This run uses the ASAP7 PDK with modified .lib files. The gates' delay, capacitance and power values were changed, so the results differ from those of the original ASAP7. The other PDK files (.lef, .gds, wire RC) are unchanged.

--- src/rtl/mult_div_unit_pkg.sv ---
// Shared types and sizing for the multiply/divide unit.
package mult_div_pkg;

    localparam int MD_WIDTH = 32;
    localparam int MD_CNT_W = 6;

    typedef enum logic [1:0] {
        IDLE = 2'd0,
        RUN  = 2'd1,
        FIX  = 2'd2,
        DZ   = 2'd3
    } stateT;

    typedef enum logic {
        OP_MULT = 1'b0,
        OP_DIV  = 1'b1
    } opT;

endpackage

--- src/rtl/mult_div_unit_md_step.sv ---
// One iteration of radix-2 Booth multiply or restoring divide.
module md_step
    import mult_div_pkg::*;
#(
    parameter int WIDTH = MD_WIDTH
) (
    input  opT               op,
    input  logic [WIDTH:0]   pHi,
    input  logic [WIDTH-1:0] pLo,
    input  logic             qm1,
    input  logic [WIDTH-1:0] operand,
    output logic [WIDTH:0]   nextPHi,
    output logic [WIDTH-1:0] nextPLo,
    output logic             nextQm1
);

    logic [WIDTH:0] sum;
    logic [WIDTH:0] shifted;
    logic [WIDTH:0] diff;
    logic           fits;

    always_comb begin
        sum     = pHi;
        shifted = {pHi[WIDTH-1:0], pLo[WIDTH-1]};
        diff    = shifted - {1'b0, operand};
        fits    = (shifted >= {1'b0, operand});
        nextPHi = pHi;
        nextPLo = pLo;
        nextQm1 = qm1;
        if (op == OP_MULT) begin
            // Multiplicand is sign-extended so the WIDTH+1 accumulator keeps its sign
            case ({pLo[0], qm1})
                2'b01:   sum = pHi + {operand[WIDTH-1], operand};
                2'b10:   sum = pHi - {operand[WIDTH-1], operand};
                default: sum = pHi;
            endcase
            nextPHi = {sum[WIDTH], sum[WIDTH:1]};
            nextPLo = {sum[0], pLo[WIDTH-1:1]};
            nextQm1 = pLo[0];
        end else begin
            // pHi holds the partial remainder, pLo the dividend/quotient shift register
            nextPHi = fits ? diff : shifted;
            nextPLo = {pLo[WIDTH-2:0], fits};
        end
    end

endmodule

--- src/rtl/mult_div_unit.sv ---
// Multicycle signed MULT/DIV unit feeding the HI/LO registers.
module mult_div_unit
    import mult_div_pkg::*;
#(
    parameter int WIDTH = MD_WIDTH,
    parameter int CNT_W = MD_CNT_W
) (
    input  logic             clock,
    input  logic             reset,
    input  logic             start,
    input  logic             op,
    input  logic [WIDTH-1:0] a_in,
    input  logic [WIDTH-1:0] b_in,
    output logic [WIDTH-1:0] hi_out,
    output logic [WIDTH-1:0] lo_out,
    output logic             busy,
    output logic             done,
    output logic             div_zero
);

    stateT            state, nextState;
    opT               opReg;
    logic [WIDTH-1:0] operand;
    logic [WIDTH:0]   pHi;
    logic [WIDTH-1:0] pLo;
    logic             qm1;
    logic [CNT_W-1:0] count;
    logic             signQ, signR;

    logic [WIDTH:0]   stepPHi;
    logic [WIDTH-1:0] stepPLo;
    logic             stepQm1;
    logic [WIDTH-1:0] absA, absB;
    logic             accept, isDiv;

    md_step #(.WIDTH(WIDTH)) uStep (
        .op      (opReg),
        .pHi     (pHi),
        .pLo     (pLo),
        .qm1     (qm1),
        .operand (operand),
        .nextPHi (stepPHi),
        .nextPLo (stepPLo),
        .nextQm1 (stepQm1)
    );

    always_comb begin
        absA   = a_in[WIDTH-1] ? -a_in : a_in;
        absB   = b_in[WIDTH-1] ? -b_in : b_in;
        isDiv  = (opT'(op) == OP_DIV);
        // The done cycle still counts as busy, so a start there waits one more edge
        accept = (state == IDLE) && start && !done;
        busy   = (state != IDLE) || done;
    end

    always_comb begin
        nextState = state;
        case (state)
            IDLE: if (accept) nextState = (isDiv && b_in == '0) ? DZ : RUN;
            RUN:  if (count == CNT_W'(1)) nextState = FIX;
            FIX:  nextState = IDLE;
            DZ:   nextState = IDLE;
            default: nextState = IDLE;
        endcase
    end

    always_ff @(posedge clock or negedge reset) begin
        if (!reset) begin
            state    <= IDLE;
            opReg    <= OP_MULT;
            operand  <= '0;
            pHi      <= '0;
            pLo      <= '0;
            qm1      <= 1'b0;
            count    <= '0;
            signQ    <= 1'b0;
            signR    <= 1'b0;
            hi_out   <= '0;
            lo_out   <= '0;
            done     <= 1'b0;
            div_zero <= 1'b0;
        end else begin
            state    <= nextState;
            done     <= 1'b0;
            div_zero <= 1'b0;
            case (state)
                IDLE: begin
                    if (accept) begin
                        opReg <= opT'(op);
                        count <= CNT_W'(WIDTH);
                        pHi   <= '0;
                        qm1   <= 1'b0;
                        signQ <= a_in[WIDTH-1] ^ b_in[WIDTH-1];
                        signR <= a_in[WIDTH-1];
                        if (isDiv) begin
                            operand <= absB;
                            pLo     <= absA;
                        end else begin
                            operand <= a_in;
                            pLo     <= b_in;
                        end
                    end
                end
                RUN: begin
                    pHi   <= stepPHi;
                    pLo   <= stepPLo;
                    qm1   <= stepQm1;
                    count <= count - CNT_W'(1);
                end
                FIX: begin
                    done <= 1'b1;
                    if (opReg == OP_MULT) begin
                        hi_out <= pHi[WIDTH-1:0];
                        lo_out <= pLo;
                    end else begin
                        lo_out <= signQ ? -pLo : pLo;
                        hi_out <= signR ? -pHi[WIDTH-1:0] : pHi[WIDTH-1:0];
                    end
                end
                DZ: begin
                    done     <= 1'b1;
                    div_zero <= 1'b1;
                end
                default: ;
            endcase
        end
    end

endmodule
--- config.mk ---
export PLATFORM = asap7
export DESIGN_NAME = mult_div_unit
export DESIGN_NICKNAME = d
export VERILOG_FILES = /design/src/rtl/mult_div_unit_pkg.sv /design/src/rtl/mult_div_unit_md_step.sv /design/src/rtl/mult_div_unit.sv
export SDC_FILE = /design/constraint.sdc
export NUM_CORES = 1
export LEC_CHECK = 0
export BUFFER_PORTS_ARGS = -buffer_cell BUFx4_ASAP7_75t_R
export CORE_MARGIN = 1.2
export CORE_UTILIZATION = 58
export CORNER = TC
export DETAILED_ROUTE_END_ITERATION = 10
export PLACE_DENSITY = 0.85
export SLEW_MARGIN = 30
export SYNTH_ARGS = -nofsm -noshare
export SYNTH_HDL_FRONTEND = slang
export SYNTH_SLANG_ARGS = --single-unit
export TC_NLDM_LIB_FILES = /design/modified/asap7sc7p5t_AO_RVT_TT_nldm_211120.lib /design/modified/asap7sc7p5t_INVBUF_RVT_TT_nldm_220122.lib /design/modified/asap7sc7p5t_OA_RVT_TT_nldm_211120.lib /design/modified/asap7sc7p5t_SIMPLE_RVT_TT_nldm_211120.lib /design/modified/asap7sc7p5t_SEQ_RVT_TT_nldm_220123.lib
--- constraint.sdc ---
# times in ps, capacitances in fF
create_clock -name clock -period 1385 [get_ports clock]
set_input_delay 138.5 -clock clock [delete_from_list [all_inputs] [get_ports clock]]
set_output_delay 138.5 -clock clock [all_outputs]
set_load 2 [all_outputs]
--- asap7_excerpts/config.mk ---
# Some lines of asap7/config.mk
# The design's config.mk overrides what is set with ?=.
export DONT_USE_CELLS          = *x1p*_ASAP7* *xp*_ASAP7*
export DONT_USE_CELLS          += SDF* ICG*
export IO_PLACER_H             ?= M4
export IO_PLACER_V             ?= M5
export MIN_ROUTING_LAYER       ?= M2
export MIN_CLK_ROUTING_LAYER   ?= M4
export MAX_ROUTING_LAYER       ?= M7
--- asap7_excerpts/tech.lef ---
# Some lines of asap7/lef/asap7_tech_1x_201209.lef
LAYER M1
  TYPE ROUTING ;
  DIRECTION VERTICAL ;
  PITCH 0.036 ;
  WIDTH 0.018 ;
END M1
LAYER M2
  TYPE ROUTING ;
  DIRECTION HORIZONTAL ;
  WIDTH 0.018 ;
  PITCH 0.045 0.036 ;
END M2
LAYER M3
  TYPE ROUTING ;
  DIRECTION VERTICAL ;
  PITCH 0.036 ;
  WIDTH 0.018 ;
END M3
LAYER M4
  TYPE ROUTING ;
  DIRECTION HORIZONTAL ;
  PITCH 0.048 ;
  WIDTH 0.024 ;
END M4
LAYER M5
  TYPE ROUTING ;
  DIRECTION VERTICAL ;
  PITCH 0.048 ;
  WIDTH 0.024 ;
END M5
LAYER M6
  TYPE ROUTING ;
  DIRECTION HORIZONTAL ;
  PITCH 0.064 ;
  WIDTH 0.032 ;
END M6
LAYER M7
  TYPE ROUTING ;
  DIRECTION VERTICAL ;
  PITCH 0.064 ;
  WIDTH 0.032 ;
  TYPE ROUTING ;
  DIRECTION VERTICAL ;
END M7
# Some lines of asap7/lef/asap7sc7p5t_28_R_1x_220121a.lef
SITE asap7sc7p5t
  CLASS CORE ;
  SIZE 0.054 BY 0.270 ;
END asap7sc7p5t
--- asap7_excerpts/setRC.tcl ---
# Some lines of asap7/setRC.tcl
# kohm/um and fF/um, for estimates until the routed wires are extracted.
set_layer_rc -layer M2 -resistance 4.62311E-02 -capacitance 1.84542E-01
set_layer_rc -layer M3 -resistance 3.63251E-02 -capacitance 1.53955E-01
set_layer_rc -layer M4 -resistance 2.03083E-02 -capacitance 1.89434E-01
set_layer_rc -layer M5 -resistance 1.93005E-02 -capacitance 1.71593E-01
set_layer_rc -layer M6 -resistance 1.18619E-02 -capacitance 1.76146E-01
set_layer_rc -layer M7 -resistance 1.25311E-02 -capacitance 1.47030E-01
set_wire_rc -signal -resistance 3.23151E-02 -capacitance 1.73323E-01
set_wire_rc -clock -resistance 5.13971E-02 -capacitance 1.44549E-01
--- asap7_excerpts/modified/cells.lib ---
/* modified .lib: these are not the original PDK's values */
/* Excerpt of the modified library that the flow read. It holds, for a selection of cell families,
   the type with the most instances after synthesis of run 1. Some cells of the worst setup path
   after layout of run 1 are included. Some of that path's arcs have their delay table, with only
   the index points near the path's slews and loads. Of an arc's conditions, only those that set its
   delay on the path are kept. Further tables are examples, with their first few index points only.
   All files have the units and conditions of the first. Everything else is left out. */
/* /design/modified/asap7sc7p5t_AO_RVT_TT_nldm_211120.lib (modified) */
library (asap7sc7p5t_AO_RVT_TT_nldm_211120) {
  delay_model : table_lookup;
  capacitive_load_unit (1,ff);
  leakage_power_unit : "1pW";
  time_unit : "1ps";
  voltage_unit : "1V";
  input_threshold_pct_fall : 50;
  input_threshold_pct_rise : 50;
  nom_voltage : 0.7;
  output_threshold_pct_fall : 50;
  output_threshold_pct_rise : 50;
  slew_lower_threshold_pct_fall : 10;
  slew_lower_threshold_pct_rise : 10;
  slew_upper_threshold_pct_fall : 90;
  slew_upper_threshold_pct_rise : 90;
  lu_table_template (delay_template_7x7_x1) {
    variable_1 : input_net_transition;
    variable_2 : total_output_net_capacitance;
  }
  power_lut_template (power_template_7x7_x1) {
    variable_1 : input_transition_time;
    variable_2 : total_output_net_capacitance;
  }
  cell (AO21x1_ASAP7_75t_R) {
    area : 0.08748;
    leakage_power () {
      value : 133.466;
    }
    pin (Y) {
      direction : output;
      function : "(A1 * A2) + (B)";
      timing () {
        related_pin : "A2";
        timing_sense : positive_unate;
        timing_type : combinational;
        cell_rise (delay_template_7x7_x1) {
          index_1 ("40, 80");
          index_2 ("0.72, 1.44");
          values ( \
            "34.3184, 38.9005", \
            "41.8713, 46.5198" \
          );
        }
      }
      timing () {
        related_pin : "B";
        timing_sense : positive_unate;
        timing_type : combinational;
        when : "(!A1 * A2)";
        cell_fall (delay_template_7x7_x1) {
          index_1 ("10, 20, 40");
          index_2 ("2.88, 5.76");
          values ( \
            "41.3078, 54.4695", \
            "44.7723, 57.9438", \
            "50.9089, 64.1468" \
          );
        }
      }
      internal_power () {
        related_pin : "B";
        when : "(!A1 * !A2)";
        rise_power (power_template_7x7_x1) {
          index_1 ("5, 10");
          index_2 ("0.72, 1.44, 2.88");
          values ( \
            "0.082879, 0.0862033, 0.0889249", \
            "0.0794678, 0.0826043, 0.085426" \
          );
        }
      }
    }
    pin (A1) {
      direction : input;
      capacitance : 0.594947;
    }
    pin (A2) {
      direction : input;
      capacitance : 0.609921;
    }
    pin (B) {
      direction : input;
      capacitance : 0.610689;
    }
  }
}
/* /design/modified/asap7sc7p5t_INVBUF_RVT_TT_nldm_220122.lib (modified) */
library (asap7sc7p5t_INVBUF_RVT_TT_nldm_211120) {
  lu_table_template (delay_template_7x7_x1) {
    variable_1 : input_net_transition;
    variable_2 : total_output_net_capacitance;
  }
  cell (BUFx2_ASAP7_75t_R) {
    area : 0.0729;
    leakage_power () {
      value : 166.44;
    }
    pin (Y) {
      direction : output;
      function : "A";
      timing () {
        related_pin : "A";
        timing_sense : positive_unate;
        timing_type : combinational;
        cell_rise (delay_template_7x7_x1) {
          index_1 ("5, 10");
          index_2 ("1.44, 2.88, 5.76");
          values ( \
            "23.3092, 27.8728, 36.0964", \
            "25.756, 30.2237, 38.598" \
          );
        }
      }
    }
    pin (A) {
      direction : input;
      capacitance : 0.470166;
    }
  }
  cell (INVx1_ASAP7_75t_R) {
    area : 0.04374;
    leakage_power () {
      value : 40.4155;
    }
    pin (Y) {
      direction : output;
      function : "!A";
      timing () {
        related_pin : "A";
        timing_sense : negative_unate;
        timing_type : combinational;
        cell_rise (delay_template_7x7_x1) {
          index_1 ("5, 10, 20");
          index_2 ("0.72, 1.44, 2.88");
          values ( \
            "7.59787, 10.8254, 17.1331", \
            "9.5693, 12.7775, 19.0442", \
            "12.7525, 16.7955, 23.2811" \
          );
        }
      }
    }
    pin (A) {
      direction : input;
      capacitance : 0.669522;
    }
  }
}
/* /design/modified/asap7sc7p5t_OA_RVT_TT_nldm_211120.lib (modified) */
library (asap7sc7p5t_OA_RVT_TT_nldm_211120) {
  lu_table_template (delay_template_7x7_x1) {
    variable_1 : input_net_transition;
    variable_2 : total_output_net_capacitance;
  }
  cell (OA211x2_ASAP7_75t_R) {
    area : 0.11664;
    pin (Y) {
      direction : output;
      function : "(A1 * B * C) + (A2 * B * C)";
      timing () {
        related_pin : "A2";
        timing_sense : positive_unate;
        timing_type : combinational;
        cell_rise (delay_template_7x7_x1) {
          index_1 ("10, 20, 40");
          index_2 ("1.44, 2.88");
          values ( \
            "39.0682, 45.068", \
            "43.4864, 49.5313", \
            "51.6319, 57.5957" \
          );
        }
      }
    }
    pin (A1) {
      direction : input;
      capacitance : 0.488092;
    }
    pin (A2) {
      direction : input;
      capacitance : 0.516908;
    }
    pin (B) {
      direction : input;
      capacitance : 0.393812;
    }
    pin (C) {
      direction : input;
      capacitance : 0.404454;
    }
  }
  cell (OA21x2_ASAP7_75t_R) {
    area : 0.10206;
    leakage_power () {
      value : 145.814;
    }
    pin (Y) {
      direction : output;
      function : "(A1 * B) + (A2 * B)";
    }
    pin (A1) {
      direction : input;
      capacitance : 0.554684;
    }
    pin (A2) {
      direction : input;
      capacitance : 0.584891;
    }
    pin (B) {
      direction : input;
      capacitance : 0.572654;
    }
  }
}
/* /design/modified/asap7sc7p5t_SIMPLE_RVT_TT_nldm_211120.lib (modified) */
library (asap7sc7p5t_SIMPLE_RVT_TT_nldm_211120) {
  lu_table_template (delay_template_7x7_x1) {
    variable_1 : input_net_transition;
    variable_2 : total_output_net_capacitance;
  }
  power_lut_template (power_template_7x7_x1) {
    variable_1 : input_transition_time;
    variable_2 : total_output_net_capacitance;
  }
  cell (AND2x2_ASAP7_75t_R) {
    area : 0.08748;
    leakage_power () {
      value : 136.305;
    }
    pin (Y) {
      direction : output;
      function : "(A * B)";
    }
    pin (A) {
      direction : input;
      capacitance : 0.396327;
    }
    pin (B) {
      direction : input;
      capacitance : 0.431584;
    }
  }
  cell (AND4x1_ASAP7_75t_R) {
    area : 0.10206;
    pin (Y) {
      direction : output;
      function : "(A * B * C * D)";
      timing () {
        related_pin : "B";
        timing_sense : positive_unate;
        timing_type : combinational;
        cell_rise (delay_template_7x7_x1) {
          index_1 ("80, 160");
          index_2 ("2.88, 5.76, 11.52");
          values ( \
            "69.6284, 85.9595, 116.376", \
            "81.7504, 98.1566, 128.793" \
          );
        }
      }
    }
    pin (A) {
      direction : input;
      capacitance : 0.487588;
    }
    pin (B) {
      direction : input;
      capacitance : 0.453067;
    }
    pin (C) {
      direction : input;
      capacitance : 0.450429;
    }
    pin (D) {
      direction : input;
      capacitance : 0.465579;
    }
  }
  cell (MAJx2_ASAP7_75t_R) {
    area : 0.13122;
    leakage_power () {
      value : 287.096;
    }
    pin (Y) {
      direction : output;
      function : "(A * B) + (A * C) + (B * C)";
      timing () {
        related_pin : "A";
        timing_sense : positive_unate;
        timing_type : combinational;
        cell_rise (delay_template_7x7_x1) {
          index_1 ("5, 10");
          index_2 ("1.44, 2.88, 5.76");
          values ( \
            "22.0246, 25.9328, 32.5686", \
            "23.5238, 27.4242, 34.0597" \
          );
        }
      }
    }
    pin (A) {
      direction : input;
      capacitance : 0.442237;
    }
    pin (B) {
      direction : input;
      capacitance : 0.834505;
    }
    pin (C) {
      direction : input;
      capacitance : 0.709667;
    }
  }
  cell (NAND2x1_ASAP7_75t_R) {
    area : 0.08748;
    leakage_power () {
      value : 83.9367;
    }
    pin (Y) {
      direction : output;
      function : "(!A) + (!B)";
      timing () {
        related_pin : "A";
        timing_sense : negative_unate;
        timing_type : combinational;
        cell_rise (delay_template_7x7_x1) {
          index_1 ("5, 10, 20");
          index_2 ("0.72, 1.44");
          values ( \
            "11.5186, 14.8088", \
            "13.4227, 16.8209", \
            "17.4833, 20.8175" \
          );
        }
      }
    }
    pin (A) {
      direction : input;
      capacitance : 0.772343;
    }
    pin (B) {
      direction : input;
      capacitance : 0.772458;
    }
  }
  cell (NOR2x1_ASAP7_75t_R) {
    area : 0.08748;
    leakage_power () {
      value : 73.0359;
    }
    pin (Y) {
      direction : output;
      function : "(!A * !B)";
      timing () {
        related_pin : "A";
        timing_sense : negative_unate;
        timing_type : combinational;
        cell_fall (delay_template_7x7_x1) {
          index_1 ("10, 20, 40");
          index_2 ("0.72, 1.44, 2.88");
          values ( \
            "7.96434, 9.84147, 13.4634", \
            "10.3824, 12.4844, 16.1859", \
            "13.763, 16.7123, 21.3294" \
          );
        }
      }
    }
    pin (A) {
      direction : input;
      capacitance : 0.981333;
    }
    pin (B) {
      direction : input;
      capacitance : 0.996836;
    }
  }
  cell (OR3x1_ASAP7_75t_R) {
    area : 0.08748;
    leakage_power () {
      value : 147.192;
    }
    pin (Y) {
      direction : output;
      function : "(A) + (B) + (C)";
      timing () {
        related_pin : "A";
        timing_sense : positive_unate;
        timing_type : combinational;
        cell_rise (delay_template_7x7_x1) {
          index_1 ("5, 10, 20");
          index_2 ("0.72, 1.44, 2.88");
          values ( \
            "10.9099, 13.4193, 18.1882", \
            "12.2839, 14.7886, 19.565", \
            "14.6414, 17.1522, 21.9339" \
          );
        }
      }
    }
    pin (A) {
      direction : input;
      capacitance : 0.544188;
    }
    pin (B) {
      direction : input;
      capacitance : 0.508817;
    }
    pin (C) {
      direction : input;
      capacitance : 0.50908;
    }
  }
  cell (TIEHIx1_ASAP7_75t_R) {
    area : 0.04374;
    leakage_power () {
      value : 1.19249;
    }
    pin (H) {
      direction : output;
      function : "1";
    }
  }
  cell (XNOR2x2_ASAP7_75t_R) {
    area : 0.16038;
    leakage_power () {
      value : 324.056;
    }
    pin (Y) {
      direction : output;
      function : "(A * B) + (!A * !B)";
      timing () {
        related_pin : "B";
        timing_sense : negative_unate;
        timing_type : combinational;
        when : "!A";
        cell_fall (delay_template_7x7_x1) {
          index_1 ("5, 10, 20, 40");
          index_2 ("1.44, 2.88, 5.76");
          values ( \
            "45.0509, 49.8746, 57.7171", \
            "47.0093, 51.7884, 59.6379", \
            "50.4744, 55.2856, 63.1246", \
            "55.6536, 60.4584, 68.2911" \
          );
        }
      }
      internal_power () {
        related_pin : "B";
        when : "!A";
        rise_power (power_template_7x7_x1) {
          index_1 ("5, 10");
          index_2 ("1.44, 2.88, 5.76");
          values ( \
            "0.514176, 0.522405, 0.530493", \
            "0.510019, 0.517907, 0.525698" \
          );
        }
      }
    }
    pin (A) {
      direction : input;
      capacitance : 0.690585;
    }
    pin (B) {
      direction : input;
      capacitance : 0.667647;
    }
  }
}
/* /design/modified/asap7sc7p5t_SEQ_RVT_TT_nldm_220123.lib (modified) */
library (asap7sc7p5t_SEQ_RVT_TT_nldm_220123) {
  lu_table_template (delay_template_7x7) {
    variable_1 : input_net_transition;
    variable_2 : total_output_net_capacitance;
  }
  power_lut_template (passive_power_template_7x1) {
    variable_1 : input_transition_time;
  }
  cell (DFFASRHQNx1_ASAP7_75t_R) {
    area : 0.37908;
    leakage_power () {
      value : 268.356;
    }
    pin (QN) {
      direction : output;
      function : "IQN";
      timing () {
        related_pin : "CLK";
        timing_sense : non_unate;
        timing_type : rising_edge;
        cell_rise (delay_template_7x7) {
          index_1 ("20, 40");
          index_2 ("11.52, 23.04, 46.08");
          values ( \
            "125.855, 179.038, 284.988", \
            "132.298, 185.663, 291.261" \
          );
        }
      }
    }
    pin (CLK) {
      direction : input;
      capacitance : 0.435125;
      internal_power () {
        when : "(!D * !RESETN * !SETN * !QN)";
        rise_power (passive_power_template_7x1) {
          index_1 ("5, 10");
          values ( \
            "0.229632, 0.227133" \
          );
        }
      }
    }
    pin (D) {
      direction : input;
      capacitance : 0.527978;
    }
    pin (RESETN) {
      direction : input;
      capacitance : 0.695403;
    }
    pin (SETN) {
      direction : input;
      capacitance : 1.01468;
    }
    ff (IQN,IQNN) {
      clear : "!SETN";
      clocked_on : "CLK";
      next_state : "!D";
      preset : "!RESETN";
    }
  }
}
(results with the modified .lib)
## Cells and area after synthesis of run 1, for the excerpt's cell types

Cells by type:

| library cell | number | area (um^2) |
|---|---|---|
| AO21x1 | 240 | 20.995 |
| XNOR2x2 | 221 | 35.444 |
| AND2x2 | 189 | 16.534 |
| INVx1 | 181 | 7.917 |
| DFFASRHQNx1 | 175 | 66.339 |
| BUFx2 | 130 | 9.477 |
| OA21x2 | 96 | 9.798 |
| OR3x1 | 88 | 7.698 |
| NAND2x1 | 84 | 7.348 |
| NOR2x1 | 77 | 6.736 |
| OA211x2 | 71 | 8.281 |
| MAJx2 | 33 | 4.330 |
| AND4x1 | 24 | 2.449 |
| TIEHIx1 | 1 | 0.044 |
| other types (36) | 545 | 68.774 |
| total | 2155 | 272.165 |

## Worst setup path after layout of run 1, arc by arc

With extracted wires. A load is pins plus wire; the timer also models wire resistance, so a delay can differ from the table's value at that load.

- Path kind: flip-flop to flip-flop
- Launch clock arrival: 110.2 ps

Arcs:

| library cell | arc | edges | input wire delay (ps) | input transition (ps) | output load (fF) | arc delay (ps) | output arrival (ps) |
|---|---|---|---|---|---|---|---|
| DFFASRHQNx1 | CLK to QN | rise to rise | 0.0 | 21.3 | 13.65 | 134.5 | 244.7 |
| AND4x1 | B to Y | rise to rise | 2.6 | 156.5 | 6.16 | 99.2 | 346.5 |
| AND3x2 | C to Y | rise to rise | 1.3 | 84.0 | 10.40 | 78.5 | 426.3 |
| AO21x1 | A2 to Y | rise to rise | 1.7 | 75.6 | 0.73 | 41.1 | 469.1 |
| XNOR2x2 | B to Y | rise to fall | 0.0 | 17.3 | 5.38 | 61.0 | 530.1 |
| XNOR2x2 | B to Y | fall to rise | 0.5 | 34.7 | 4.66 | 57.0 | 587.6 |
| NOR2x1 | A to Y | rise to fall | 0.6 | 37.3 | 1.76 | 17.1 | 605.3 |
| AO221x1 | A1 to Y | fall to fall | 0.1 | 17.7 | 0.73 | 43.0 | 648.4 |
| AO21x1 | B to Y | fall to fall | 0.1 | 16.4 | 3.07 | 44.3 | 692.8 |
| AO21x1 | A1 to Y | fall to fall | 0.4 | 35.6 | 3.99 | 55.2 | 748.4 |
| AO21x1 | A1 to Y | fall to fall | 0.9 | 44.9 | 0.67 | 41.7 | 790.9 |
| XNOR2x2 | B to Y | fall to rise | 0.1 | 14.0 | 0.77 | 38.8 | 829.7 |
| OA211x2 | A2 to Y | rise to rise | 0.1 | 12.8 | 1.12 | 39.0 | 868.8 |
| AO211x2 | B to Y | rise to rise | 0.1 | 25.9 | 0.59 | 37.6 | 906.5 |

- Arrival time: 906.5 ps
- Required time: 1470.3 ps
- Path slack: 563.8 ps

(results with the modified .lib)
==> out/metrics.cfg, run 1 <==
[outcome]
status = finished clean

[global_route]
grt_max_degree = 104
track_usage_pct = 13.6
overflow = 0
first_global_vias = 18828
grt_pass1_wl_mm = 10.2

[drt]
drc = 0
drt_iter0_drc = 712
m2_length_mm = 2.12
m3WireLength_mm = 3.40
vias = 21629
wl_m4_mm = 1.01
drt_first_pass_iters = 4
via_per_inst = 8.63
antenna_left = 0
wl_per_cell_um = 2.69
wirelength_mm = 6.73

[clocking]
cts_tree = built
hold_buffers = 0
cts-root-buf = BUFx8
cts_resized = 0
postCtsSetupRepairBufs = 0
clkSlewWorstSetupHoldPaths_ps = 23
insertion_delay_ps = 112
clk_path_buf_depth = 2
cts_sinks = 175
htree_levels = 4
cts_made_buffers = 17

[timing]
fin_crit_sh_pct = 59.3
max_freq_ghz = 1.22
hold_viol_final = 0
period_minus_slack_ps = 821
maxSlewViolCount = 0
setup-violations-final = 0
tns_ps = 0
relSlewSlack_pct = 28.7
finalWorstSetupSlack_ps = 564
worst_pin_slew_ps = 228
fin_skew_ps = 9.64
rsz0062_at_grt = no

[power_and_ir_drop]
pwr-share-seq_pct = 15.1
p_int_w = 0.00135
switching_share_pct = 40.0
pwr_density_cell_nw_per_um2 = 7570
power.share.combinational_pct = 76.9
clockPowerShare_pct = 8.0
ir_drop_uv = 2760
total_leakage_power_nw = 243
power_switching_w = 0.000899

[setup_path]
critPathRequiredTime_ps = 1470
arrival_ps = 907
critical_path_class = register to register
rr_endpoint = pHi[27]
worst-path-max-fanout = 18
worstRegToRegCells = 13
reg2reg_from = operand[5]
regToRegSetupSlack_ps = 564
critPathCaptureType = register
startpoint_type = register

[die]
die_h_um = 24.1
fp.dieArea_sq_um = 579
ios = 135
start_util_pct = 59.1
row_count = 79
fp.coreArea_sq_um = 461
die_w_um = 24.1

[min_path]
min_path_type = primary input to asynchronous set/reset pin

[synth]
ys_seq_elements = 175
synth_ff_type = DFFASRHQNx1
synth_top_cell_by_area = DFFASRHQNx1
synth_top_area_share_pct = 24.4
synth_area_per_cell_sq_um = 0.126
yosysUniqueCellTypes = 50
ys_seq_area_share_pct = 24.4
syn_inst = 2155
synth_area_leaders = DFFASRHQNx1, XNOR2x2, AO21x1, AND2x2, OA21x2
synth_warnings = 1
async_flop_share_pct = 100
syn-cell-area_sq_um = 272

[finish]
layout-drive-gt1-share_pct = 41.9
final_nets = 2408
final_cell_mix = AO21x1, XNOR2x2, AND2x2
layout_commonest_cell = AO21x1
multi_input_area_sq_um = 185
diodes = 0
regArea_sq_um = 66.3
instances_no_fill = 2507
n_fill_cell = 2263
syn_to_final_growth_pct = 8.94

[place]
dp.cells = 2467
dpl.hpwl_mm = 5.08
dp_slack_ps = 526
numPortBuffers = 134
place_congestion = 0.642

[flow_run]
drv_cap = 0

-- synth_stat cells, drive strengths merged (4+ instances only) --
cell type / n
AND4: 28
AND3: 87
AO32: 31
AO31: 8
OAI21: 37
INV: 181
MAJ: 33
OR3: 88
AO221: 31
XNOR2: 228
OR5: 10
AOI21: 51
AO22: 8
AO211: 4
AO21: 242
OA222: 31
AOI22: 4
FA: 4
NOR3: 8
OR2: 71
NAND2: 84
NAND3: 7
AND5: 18
NOR2: 77
AND2: 189
OR4: 17
OA21: 96
AO222: 4
BUF: 164
OA211: 71
DFFASRHQN: 175
AOI211: 6
XOR2: 48
-- power by group through the flow --
stage / Sequential, W / Combinational [W] / Clock [W]
after floorplan: 0.000257 / 0.00161 / 0
after global placement: 0.000335 / 0.00167 / 0
after detailed placement: 0.000338 / 0.00170 / 0
after CTS: 0.000334 / 0.00170 / 0.000180
after global routing: 0.000344 / 0.00178 / 0.000185
final: 0.000338 / 0.00173 / 0.000179
-- sequential cells by signal, summed over array words and instances (netlist names) --
register and cells:
pHi 33, hi_out 32, lo_out 32, operand 32
pLo 32, count 6, state 2, div_zero 1
done 1, opReg 1, qm1 1, signQ 1
signR 1
-- critical path: stages, from the launching register on --
cell	delay (ps)
DFFASRHQNx1	135
AND4x1	99
AND3x2	78
AO21x1	41
XNOR2x2	61
XNOR2x2	57
NOR2x1	17
AO221x1	43
AO21x1	44
AO21x1	55
AO21x1	42
XNOR2x2	39
OA211x2	39
AO211x2	38
-- area by class of cell --
| class | instances | area share, % |
|---|---|---|
| multi-input combinational | 1634 | 62.3 |
| sequential | 175 | 22.4 |
| timing repair buffer | 152 | 5.47 |
| inverter | 181 | 2.68 |
| tie | 175 | 2.58 |
| clock buffer | 21 | 2.13 |
| tap | 158 | 1.55 |
| clock inverter | 11 | 0.910 |
-- routing by layer --
layer  GRT usage [%]  vias up  share of wire [%]
M1                 -     7681                  -
M4              3.87      196                 15
M2              31.1    11814                 32
M5              3.48        2                3.0
M6                 0        2                  0
M3              28.1     1934                 50
M7                 0        -                  0
-- through the flow --
step                      power, W  util (%)  instance area (sq um)  hold WS [ps]
final                      0.00225      64.4                    296          30.4
after floorplan            0.00187         -                    280          82.8
after global routing       0.00231      64.4                    296          33.9
after CTS                  0.00222      64.0                    295          37.8
after detailed placement   0.00204      62.1                    286          85.3
after global placement     0.00201      62.0                    286          84.7
-- worst max path at each step --
stage	start	endpoint	cells past startpoint
5_1_grt	operand[5]	pHi[27]	13
4_1_cts	pLo[0]	pHi[27]	13
3_5_place_dp	pLo[0]	pHi[27]	13
2_1_floorplan	pLo[0]	pHi[30]	18
6_report	operand[5]	pHi[27]	13
3_3_place_gp	pLo[0]	pHi[27]	13
-- cell families after synthesis --
family	Yosys count	synth area share, %
compound gates	637	26.3
xor+xnor	276	16.3
fa+ha+maj	37	1.89
buf+inv	345	7.75
flops	175	24.4
other cells	1	0.0161
simple gates	684	23.4
No activity file was read; power rests on OpenSTA's default activity.
==> inputs of run 2 (changes only) <==
- CORE_UTILIZATION: 58 -> 57
- PLACE_DENSITY: 0.85 -> 0.87
- clock period: 1385 -> 690 ps (I/O delays scaled with it)
(results with the modified .lib)
==> out/metrics.cfg, run 2 (same netlist as run 1, synthesis figures left out) <==
[timing]
tns_ps = -160  ; was 0 ps
setup-violations-final = 12  ; was 0
rsz0062_at_grt = yes  ; was no
relSlewSlack_pct = 33.3  ; was 28.7%
worst_pin_slew_ps = 213  ; was 228 ps
hold_viol_final = 0  ; unchanged
maxSlewViolCount = 0  ; unchanged
max_freq_ghz = 1.39  ; was 1.22 GHz
finalWorstSetupSlack_ps = -30.5  ; was 564 ps
fin_skew_ps = 11.5  ; was 9.64 ps
fin_crit_sh_pct = 104  ; was 59.3%
period_minus_slack_ps = 720  ; was 821 ps

[setup_path]
critPathCaptureType = register  ; unchanged
path_cells = BUFx3, INVx2, AND2x4, FAx1, INVx1, FAx1, MAJx2, MAJx2, AO222x2, AND3x1, AO21x1, AO21x2, AO21x1, AO21x1, XNOR2x2, AND2x2, XNOR2x2, AO222x2  ; was AND4x1, AND3x2, AO21x1, XNOR2x2, XNOR2x2, NOR2x1, AO221x1, AO21x1, AO21x1, AO21x1, XNOR2x2, OA211x2, AO211x2
arrival_ps = 817  ; was 907 ps
crit_slowest_cell = DFFASRHQNx1  ; unchanged
cp.buffers_inverters = 3  ; was 0
worst-path-max-fanout = 3  ; was 18
critical_path_class = register to register  ; unchanged
reg2reg_from = operand[0]  ; was operand[5]
critPathRequiredTime_ps = 787  ; was 1470 ps
startpoint_type = register  ; unchanged
crit_start = operand[0]  ; was operand[5]
slowest_delay_ps = 78  ; was 135 ps
crit_family = compound AO/OA/AOI/OAI gates  ; unchanged
crit_path_frequent_cell = AO21x1  ; unchanged

[global_route]
overflow = 0  ; unchanged
first_global_vias = 19541  ; was 18828
grt_max_degree = 60  ; was 104
grt_pass1_wl_mm = 10.5  ; was 10.2 mm
track_usage_pct = 13.8  ; was 13.6%

[clocking]
cts_sinks = 175  ; unchanged
cts_tree = built  ; unchanged
cts_made_buffers = 17  ; unchanged
cts-root-buf = BUFx8  ; unchanged
insertion_delay_ps = 113  ; was 112 ps
clkSlewWorstSetupHoldPaths_ps = 20  ; was 23 ps
htree_levels = 4  ; unchanged
clk_path_buf_depth = 2  ; unchanged

[drt]
drc = 0  ; unchanged
antenna_left = 0  ; unchanged
wirelength_mm = 7.01  ; was 6.73 mm
m2_length_mm = 2.17  ; was 2.12 mm
drt_first_pass_iters = 4  ; unchanged
highest-signal-layer = M7
m3WireLength_mm = 3.48  ; was 3.40 mm
wl_m4_mm = 1.10  ; was 1.01 mm
vias = 22452  ; was 21629
wl_per_cell_um = 2.64  ; was 2.69 um
drt_iter0_drc = 599  ; was 712
via_per_inst = 8.45  ; was 8.63

[die]
ios = 135  ; unchanged
die_h_um = 24.3  ; was 24.1 um
fp.coreArea_sq_um = 470  ; was 461 sq um
die_w_um = 24.3  ; was 24.1 um
start_util_pct = 57.9  ; was 59.1%
fp.dieArea_sq_um = 588  ; was 579 sq um
row_count = 80  ; was 79

[finish]
top_register = pHi  ; unchanged
n_fill_cell = 2161  ; was 2263
syn_to_final_growth_pct = 13.8  ; was 8.94%
final_cell_mix = AO21x1, XNOR2x2, AND2x2  ; unchanged
instances_no_fill = 2658  ; was 2507
largest_register_ffs = 33  ; unchanged
fin_util_pct = 65.9  ; was 64.4%
layout_commonest_cell = AO21x1  ; unchanged
final_nets = 2558  ; was 2408
layout-drive-gt1-share_pct = 45.9  ; was 41.9%
diodes = 0  ; unchanged

[place]
place_congestion = 0.644  ; was 0.642
dpl.hpwl_mm = 5.34  ; was 5.08 mm
dp.cells = 2590  ; was 2467
numPortBuffers = 134  ; unchanged

[min_path]
min_path_type = primary input to asynchronous set/reset pin  ; unchanged

[flow_run]
drv_cap = 0  ; unchanged

[outcome]
violations = negative setup slack
status = finished, violations left  ; was finished clean

[run 2: changes by cell type in the layout (fill, tap and decap cells not counted), sizes merged]
cell	change
INV	+5
BUF	+147
CKINVDC	-3
[run 2: worst reg2reg max path, stage delays in order, from the launching register on]
cell and delay [ps]:
DFFASRHQNx1 78, BUFx3 39, INVx2 12, AND2x4 25, FAx1 23, INVx1 26
FAx1 28, MAJx2 35, MAJx2 29, AO222x2 57, AND3x1 30, AO21x1 39
AO21x2 47, AO21x1 42, AO21x1 35, XNOR2x2 38, AND2x2 26, XNOR2x2 45
AO222x2 56
[run 2: path summary, 6_finish.rpt]
path                         endpoint  slack [ps]  cells after the start
max                           pHi[29]         -30                     18
min                         lo_out[2]          11                      3
max reg2reg                   pHi[29]         -30                     18
min reg2reg                hi_out[10]          86                      2
max in group asynchronous      pHi[6]         501                      4
min in group clock            pLo[31]          14                      3
[run 2: layout make-up]
cell class / count / area [sq um] / area share [%]
multi-input combinational: 1634 / 186 / 60.0
clock buffer: 18 / 5.42 / 1.75
timing repair buffer: 302 / 29.6 / 9.55
tap: 160 / 4.67 / 1.51
clock inverter: 13 / 2.17 / 0.702
inverter: 181 / 7.95 / 2.57
sequential: 175 / 66.3 / 21.4
tie: 175 / 7.65 / 2.47
[run 2: metal layers]
| layer | vias up | GRT usage (%) |
|---|---|---|
| M1 | 7978 | - |
| M2 | 11995 | 31.5 |
| M3 | 2203 | 28.5 |
| M4 | 264 | 3.89 |
| M5 | 10 | 3.34 |
| M6 | 2 | 0 |
| M7 | - | 0.0762 |
[run 2: timing repair]
action | in CTS | in global routing
pin swaps | 15 | 31
gates cloned | 0 | 1
hold buffers | 3 | 0
setup buffers | 8 | 23
endpoints found under the hold margin | 67 | 0
setup endpoints to repair | 11 | 26
gates resized for setup | 11 | 17
[run 2: through the flow]
step	hold slack [ps]	setup WS, ps	instance area (sq um)
2_1_floorplan	44.5	2.12	280
3_3_place_gp	85.1	-11.5	297
3_5_place_dp	86.4	-18.2	297
4_1_cts	11.0	-18.8	306
5_1_grt	9.10	-44.0	310
6_report	10.9	-30.5	310
Power of run 2 is not shown: default switching activity piles up to over one toggle a cycle in this logic, so the estimate is an artifact.
